==> src/rtl/mdu_pkg.sv <==
// rtl/mdu_pkg.sv - shared encodings and constants for the multiply/divide unit
package mdu_pkg;

  typedef enum logic [2:0] {
    OP_MULT  = 3'b000,
    OP_MULTU = 3'b001,
    OP_DIV   = 3'b010,
    OP_DIVU  = 3'b011,
    OP_MTHI  = 3'b100,
    OP_MTLO  = 3'b101
  } md_op_t;

  typedef enum logic [1:0] {
    IDLE = 2'd0,
    MUL  = 2'd1,
    DIV  = 2'd2
  } mdu_state_t;

  localparam int DIV_ITERS = 32;

endpackage

==> src/rtl/div_radix2.sv <==
// rtl/div_radix2.sv - iterative radix-2 restoring divider on 32-bit magnitudes
module div_radix2
  import mdu_pkg::*;
(
  input  logic        clk,
  input  logic        reset,
  input  logic        go,
  input  logic [31:0] dividend,
  input  logic [31:0] divisor,
  output logic [31:0] quot,
  output logic [31:0] rem,
  output logic        done
);

  logic [31:0] dvsr;
  logic [5:0]  cnt;
  logic [32:0] shifted;
  logic [32:0] trial;

  // quot doubles as the dividend shift register: dividend bits leave the top
  // while quotient bits enter at the bottom.
  assign shifted = {rem, quot[31]};
  assign trial   = shifted - {1'b0, dvsr};

  always_ff @(posedge clk) begin
    if (reset) begin
      quot <= '0;
      rem  <= '0;
      dvsr <= '0;
      cnt  <= '0;
      done <= 1'b0;
    end else if (go) begin
      quot <= dividend;
      rem  <= '0;
      dvsr <= divisor;
      cnt  <= 6'(DIV_ITERS);
      done <= 1'b0;
    end else if (cnt != 6'd0) begin
      if (!trial[32]) begin
        rem  <= trial[31:0];
        quot <= {quot[30:0], 1'b1};
      end else begin
        rem  <= shifted[31:0];
        quot <= {quot[30:0], 1'b0};
      end
      cnt  <= cnt - 6'd1;
      done <= (cnt == 6'd1);
    end else begin
      done <= 1'b0;
    end
  end

endmodule

==> src/rtl/mul_div_unit.sv <==
// rtl/mul_div_unit.sv - multi-cycle MULT/DIV unit owning the HI/LO registers
module mul_div_unit
  import mdu_pkg::*;
#(
  parameter int MUL_LAT = 3
) (
  input  logic        clk,
  input  logic        reset,
  input  logic        start,
  input  logic [2:0]  md_op,
  input  logic [31:0] src1,
  input  logic [31:0] src2,
  output logic        busy,
  output logic [31:0] hi,
  output logic [31:0] lo
);

  mdu_state_t  state, state_n;
  logic [3:0]  mul_cnt;
  logic [32:0] mul_a, mul_b;
  logic [63:0] pa, pb, prod;
  logic        q_neg, r_neg, dz;
  logic [31:0] dvd_raw;
  logic        accept, mul_signed, div_signed, div_go;
  logic [31:0] dvd_mag, dvs_mag;
  logic [31:0] div_quot, div_rem;
  logic        div_done;

  assign accept     = start && !busy;
  assign mul_signed = (md_op == OP_MULT);
  assign div_signed = (md_op == OP_DIV);
  assign div_go     = accept && (state == IDLE) && (md_op == OP_DIV || md_op == OP_DIVU);
  assign dvd_mag    = (div_signed && src1[31]) ? -src1 : src1;
  assign dvs_mag    = (div_signed && src2[31]) ? -src2 : src2;

  // 33-bit operands extended to 64 bits; the low 64 bits of the product are exact.
  assign pa   = {{31{mul_a[32]}}, mul_a};
  assign pb   = {{31{mul_b[32]}}, mul_b};
  assign prod = pa * pb;

  div_radix2 u_div (
    .clk      (clk),
    .reset    (reset),
    .go       (div_go),
    .dividend (dvd_mag),
    .divisor  (dvs_mag),
    .quot     (div_quot),
    .rem      (div_rem),
    .done     (div_done)
  );

  always_comb begin
    state_n = state;
    case (state)
      IDLE: begin
        if (accept) begin
          case (md_op)
            OP_MULT, OP_MULTU: state_n = MUL;
            OP_DIV, OP_DIVU:   state_n = DIV;
            default:           state_n = IDLE;
          endcase
        end
      end
      MUL:     if (mul_cnt == 4'd1) state_n = IDLE;
      DIV:     if (div_done) state_n = IDLE;
      default: state_n = IDLE;
    endcase
  end

  always_ff @(posedge clk) begin
    if (reset) begin
      state   <= IDLE;
      busy    <= 1'b0;
      hi      <= '0;
      lo      <= '0;
      mul_cnt <= '0;
      mul_a   <= '0;
      mul_b   <= '0;
      q_neg   <= 1'b0;
      r_neg   <= 1'b0;
      dz      <= 1'b0;
      dvd_raw <= '0;
    end else begin
      state <= state_n;
      busy  <= (state_n != IDLE);
      case (state)
        IDLE: begin
          if (accept) begin
            case (md_op)
              OP_MULT, OP_MULTU: begin
                mul_a   <= {mul_signed & src1[31], src1};
                mul_b   <= {mul_signed & src2[31], src2};
                mul_cnt <= 4'(MUL_LAT);
              end
              OP_DIV, OP_DIVU: begin
                q_neg   <= div_signed & (src1[31] ^ src2[31]);
                r_neg   <= div_signed & src1[31];
                dz      <= (src2 == 32'd0);
                dvd_raw <= src1;
              end
              OP_MTHI: hi <= src1;
              OP_MTLO: lo <= src1;
              default: ;
            endcase
          end
        end
        MUL: begin
          mul_cnt <= mul_cnt - 4'd1;
          if (mul_cnt == 4'd1) begin
            hi <= prod[63:32];
            lo <= prod[31:0];
          end
        end
        DIV: begin
          // Fix-up cycle: apply signs, or the divide-by-zero override.
          if (div_done) begin
            if (dz) begin
              lo <= 32'hFFFF_FFFF;
              hi <= dvd_raw;
            end else begin
              lo <= q_neg ? -div_quot : div_quot;
              hi <= r_neg ? -div_rem : div_rem;
            end
          end
        end
        default: ;
      endcase
    end
  end

endmodule

==> config.mk <==
export PLATFORM = ihp-sg13g2
export DESIGN_NAME = mul_div_unit
export DESIGN_NICKNAME = d
export VERILOG_FILES = /design/src/rtl/mdu_pkg.sv /design/src/rtl/div_radix2.sv /design/src/rtl/mul_div_unit.sv
export SDC_FILE = /design/constraint.sdc
export NUM_CORES = 2
export LEC_CHECK = 0
export BUFFER_PORTS_ARGS = -buffer_cell sg13g2_buf_1
export CAP_MARGIN = 40
export CORE_UTILIZATION = 70
export CTS_CLUSTER_SIZE = 6
export DETAILED_ROUTE_END_ITERATION = 10
export GPL_TIMING_DRIVEN = 0
export MAX_ROUTING_LAYER = Metal4
export PLACE_DENSITY = 0.87
export REMOVE_ABC_BUFFERS = 1
export SYNTH_ARGS = -nofsm -noshare
export SYNTH_HDL_FRONTEND = slang
export SYNTH_SLANG_ARGS = --single-unit
==> constraint.sdc <==
create_clock -name clk -period 13.6 [get_ports clk]
set_input_delay 2.72 -clock clk [delete_from_list [all_inputs] [get_ports clk]]
set_output_delay 2.72 -clock clk [all_outputs]
set_load 0.05 [all_outputs]
==> flow_summary.yaml <==
cts:
  hold_buffers: 0
  clock_tree.buffer_depth: 3
  ctsResizeCount: 0
  cts_inserted_buffers: 55
  cts_setup_buffers: 0
  worstSkewPairLatency_ns: 0.28
  cts_sinks: 275
  htreeDepth: 3
  clkTransAtPathRegs_ns: 0.02
  cts_tree: "done"
  clockRootBuffer: "buf_16"
die:
  die_w_microns: 473
  io_pins: 135
  rows: 115
  nWellTaps: 0
  start_util_pct: 70.5
  core_area_sq_mm: 0.190
  dieArea_sq_mm: 0.223
  dieHeight_microns: 473
synthesis:
  synth.distinct_cells: 41
  synth_xor_area_share_pct: 26.4
  synth_area_sq_mm: 0.134
  postSynthAreaPerCell_sq_um: 11.2
  synth_ff_type: "dfrbpq_1"
  synthSimpleGateAreaFrac_pct: 29.9
  synthMuxAreaShare_pct: 0.582
  netlist.area_leader.share_pct: 19.5
  synth_seq_area_share_pct: 10.0
  synth_compound_area_share_pct: 19.4
  yosys_warnings: 1
  ys_ff_latch: 275
  synth_area_leaders: "xnor2_1 (19%), nand2_1 (12%), dfrbpq_1 (10%), o21ai_1 (7.6%), xor2_1 (7.0%)"
  synthCells: 12000
  synth_comb_area_leader: "simple AND/OR/NAND/NOR gates"
  synth_most_common_cell: "nand2_1"
  yosysTopAreaCell: "xnor2_1"
  ys_top_cells_by_count: "nand2_1 (2140), xnor2_1 (1797), o21ai_1 (1123)"
finish:
  final_nets: 12000
  final_util_pct: 68.3
  area_growth_pct: -3.10
  drive_above_1_share_pct: 0.966
  nFillCells: 9659
  fin_cells: 11900
timing:
  setup_viol: 0
  tightestPinTransition_ns: 0.750
  fin_tns_setup_ns: 0
  fmax_mhz: 126
  setup_ws_ns: 5.64
  slew_headroom_pct: 70.1
  maxSlewViolCount: 0
  period_share_pct: 58.5
  drv_fanout: 0
  finalClockSkew_ns: 0.00800
  hold_violations: 0
  min_period_ns: 7.96
  rsz0062_at_grt: "no"
grt:
  grt_pass1_vias: 74600
  grt_usage_pct: 28.1
  grt_overflow: 0
  grt_pass1_wl_microns: 545000
  antenna_found_initial: 7
  grt_max_degree: 9
place:
  post-place-ws_ns: 5.94
  gp_congestion: 0.600
  portBuffers: 134
  hpwlAfterDp_microns: 306000
  place_inst: 11900
run_status:
  status: "finished, final reports clean"
power:
  p_leak_nw: 4410
  ir_drop_mv: 1.37
  powerDensity_mw_per_mm2: 24.7
routing:
  via_per_inst: 7.11
  drt_first_pass_iters: 7
  vias: 84700
  first_iter_violations: 9565
  wl_per_cell_microns: 30.8
  wl_microns: 367000
  drc: 0
  postRouteAntennaNets: 0
worst_setup_path:
  arrival_ns: 8.11
  path_common_cell: "a221oi_1"
  end_kind: "flop"
  required_ns: 13.75
  critical_path_peak_fanout: 8
  worstSetupPathType: "reg -> reg"
  worst_path_max_delay_cell: "nor4_1"
  slowest_delay_ns: 0.48
  start_kind: "flop"
hold_path:
  worstHoldPathType: "reg -> reg"
job:
  drv_cap: 0
[through the flow]
| stage | hold slack (ns) | area, sq um | total power, mW |
|---|---|---|---|
| final | 0.294 | 130000 | 3.21 |
| after global routing | 0.308 | 130000 | 3.29 |
| after CTS | 0.295 | 130000 | 3.14 |
| after detailed placement | 0.285 | 127000 | 2.23 |
| after global placement | 0.280 | 120000 | 2.12 |
| after floorplan | 0.268 | 119000 | 1.88 |
[final cells by class]
type / instances / area [sq um] / share of cell area (%)
Sequential cell: 275 / 13500 / 10.4
Inverter: 262 / 1430 / 1.10
Clock inverter: 1 / 5.44 / 0.00419
Clock buffer: 57 / 2590 / 1.99
Timing Repair Buffer: 1106 / 8030 / 6.18
Tie cell: 275 / 2000 / 1.54
Multi-Input combinational cell: 9933 / 102000 / 78.8
Antenna cell: 6 / 32.7 / 0.0251
[critical path: cells and delay by family, from the launching register on]
family,cells,cell delay (ns)
AOI/OAI and AO/OA,16,2.72
xor gates and xnor gates,5,1.15
and+or+nand+nor,14,2.52
buffers and inverters,3,0.88
muxes,1,0.16
DFF,1,0.39
[sequential cells by signal, indices dropped and copies added, names as in the netlist]
register and cells:
busy 1, dvd_raw 32, dz 1, hi 32, lo 32, mul_a 33
mul_b 33, mul_cnt 4, q_neg 1, r_neg 1, state 2, u_div.cnt 6
u_div.done 1, u_div.dvsr 32, u_div.quot 32, u_div.rem 32
[routing by layer]
layer	share of wire [%]	routed length, microns	track usage, %	vias to the layer above
Metal3	42	155000	30.7	7860
Metal1	-	-	-	38800
Metal4	18	64500	4.96	0
Metal2	40	148000	47.9	38100
Metal5	0	0	-	-
[kinds of logic after synthesis]
family	after synthesis
xor gates and xnor gates	2441
DFF	275
AOI/OAI and AO/OA	2629
other	1
and+or+nand+nor	4820
buffers and inverters	1792
muxes	43
[worst paths after layout]
check                         startpoint             endpoint  slack, ns  depth (start not counted)
setup reg to reg  mul_a[12]$_SDFFE_PP0P_  hi[27]$_SDFFE_PP0P_       5.64                         39
hold reg to reg       hi[6]$_SDFFE_PP0P_   hi[6]$_SDFFE_PP0P_       0.29                          2
setup / recovery  mul_a[12]$_SDFFE_PP0P_  hi[27]$_SDFFE_PP0P_       5.64                         39
hold / removal        hi[6]$_SDFFE_PP0P_   hi[6]$_SDFFE_PP0P_       0.29                          2
[cell usage in the layout, fill, tap and decap left out, types with 4 or more instances in the layout]
master / instances
xnor2_1: 1797
and4_1: 43
nor3_1: 187
a21oi_2: 14
or3_1: 85
nand3b_1: 30
inv_1: 262
buf_1: 1106
antennanp: 6
dfrbpq_1: 275
nand3_1: 143
nand2b_1: 263
buf_16: 57
xor2_1: 644
nand4_1: 270
a221oi_1: 131
mux2_1: 43
nor3_2: 7
or4_1: 20
nor2_1: 812
a22oi_1: 284
a21o_1: 234
and3_1: 69
o21ai_1: 1123
nor2_2: 4
nand2_2: 19
nand2_1: 2140
a21oi_1: 841
and2_1: 282
nor4_1: 31
or2_1: 247
nor4_2: 7
tiehi: 275
nor2b_1: 157
[power breakdown]
| part | internal, mW | switching [mW] |
|---|---|---|
| Combinational | 0.321 | 0.701 |
| Clock | 0.609 | 0.294 |
| Sequential | 1.21 | 0.0699 |
| Total | 2.14 | 1.07 |
Note: power is estimated with default switching activity, not from simulation.
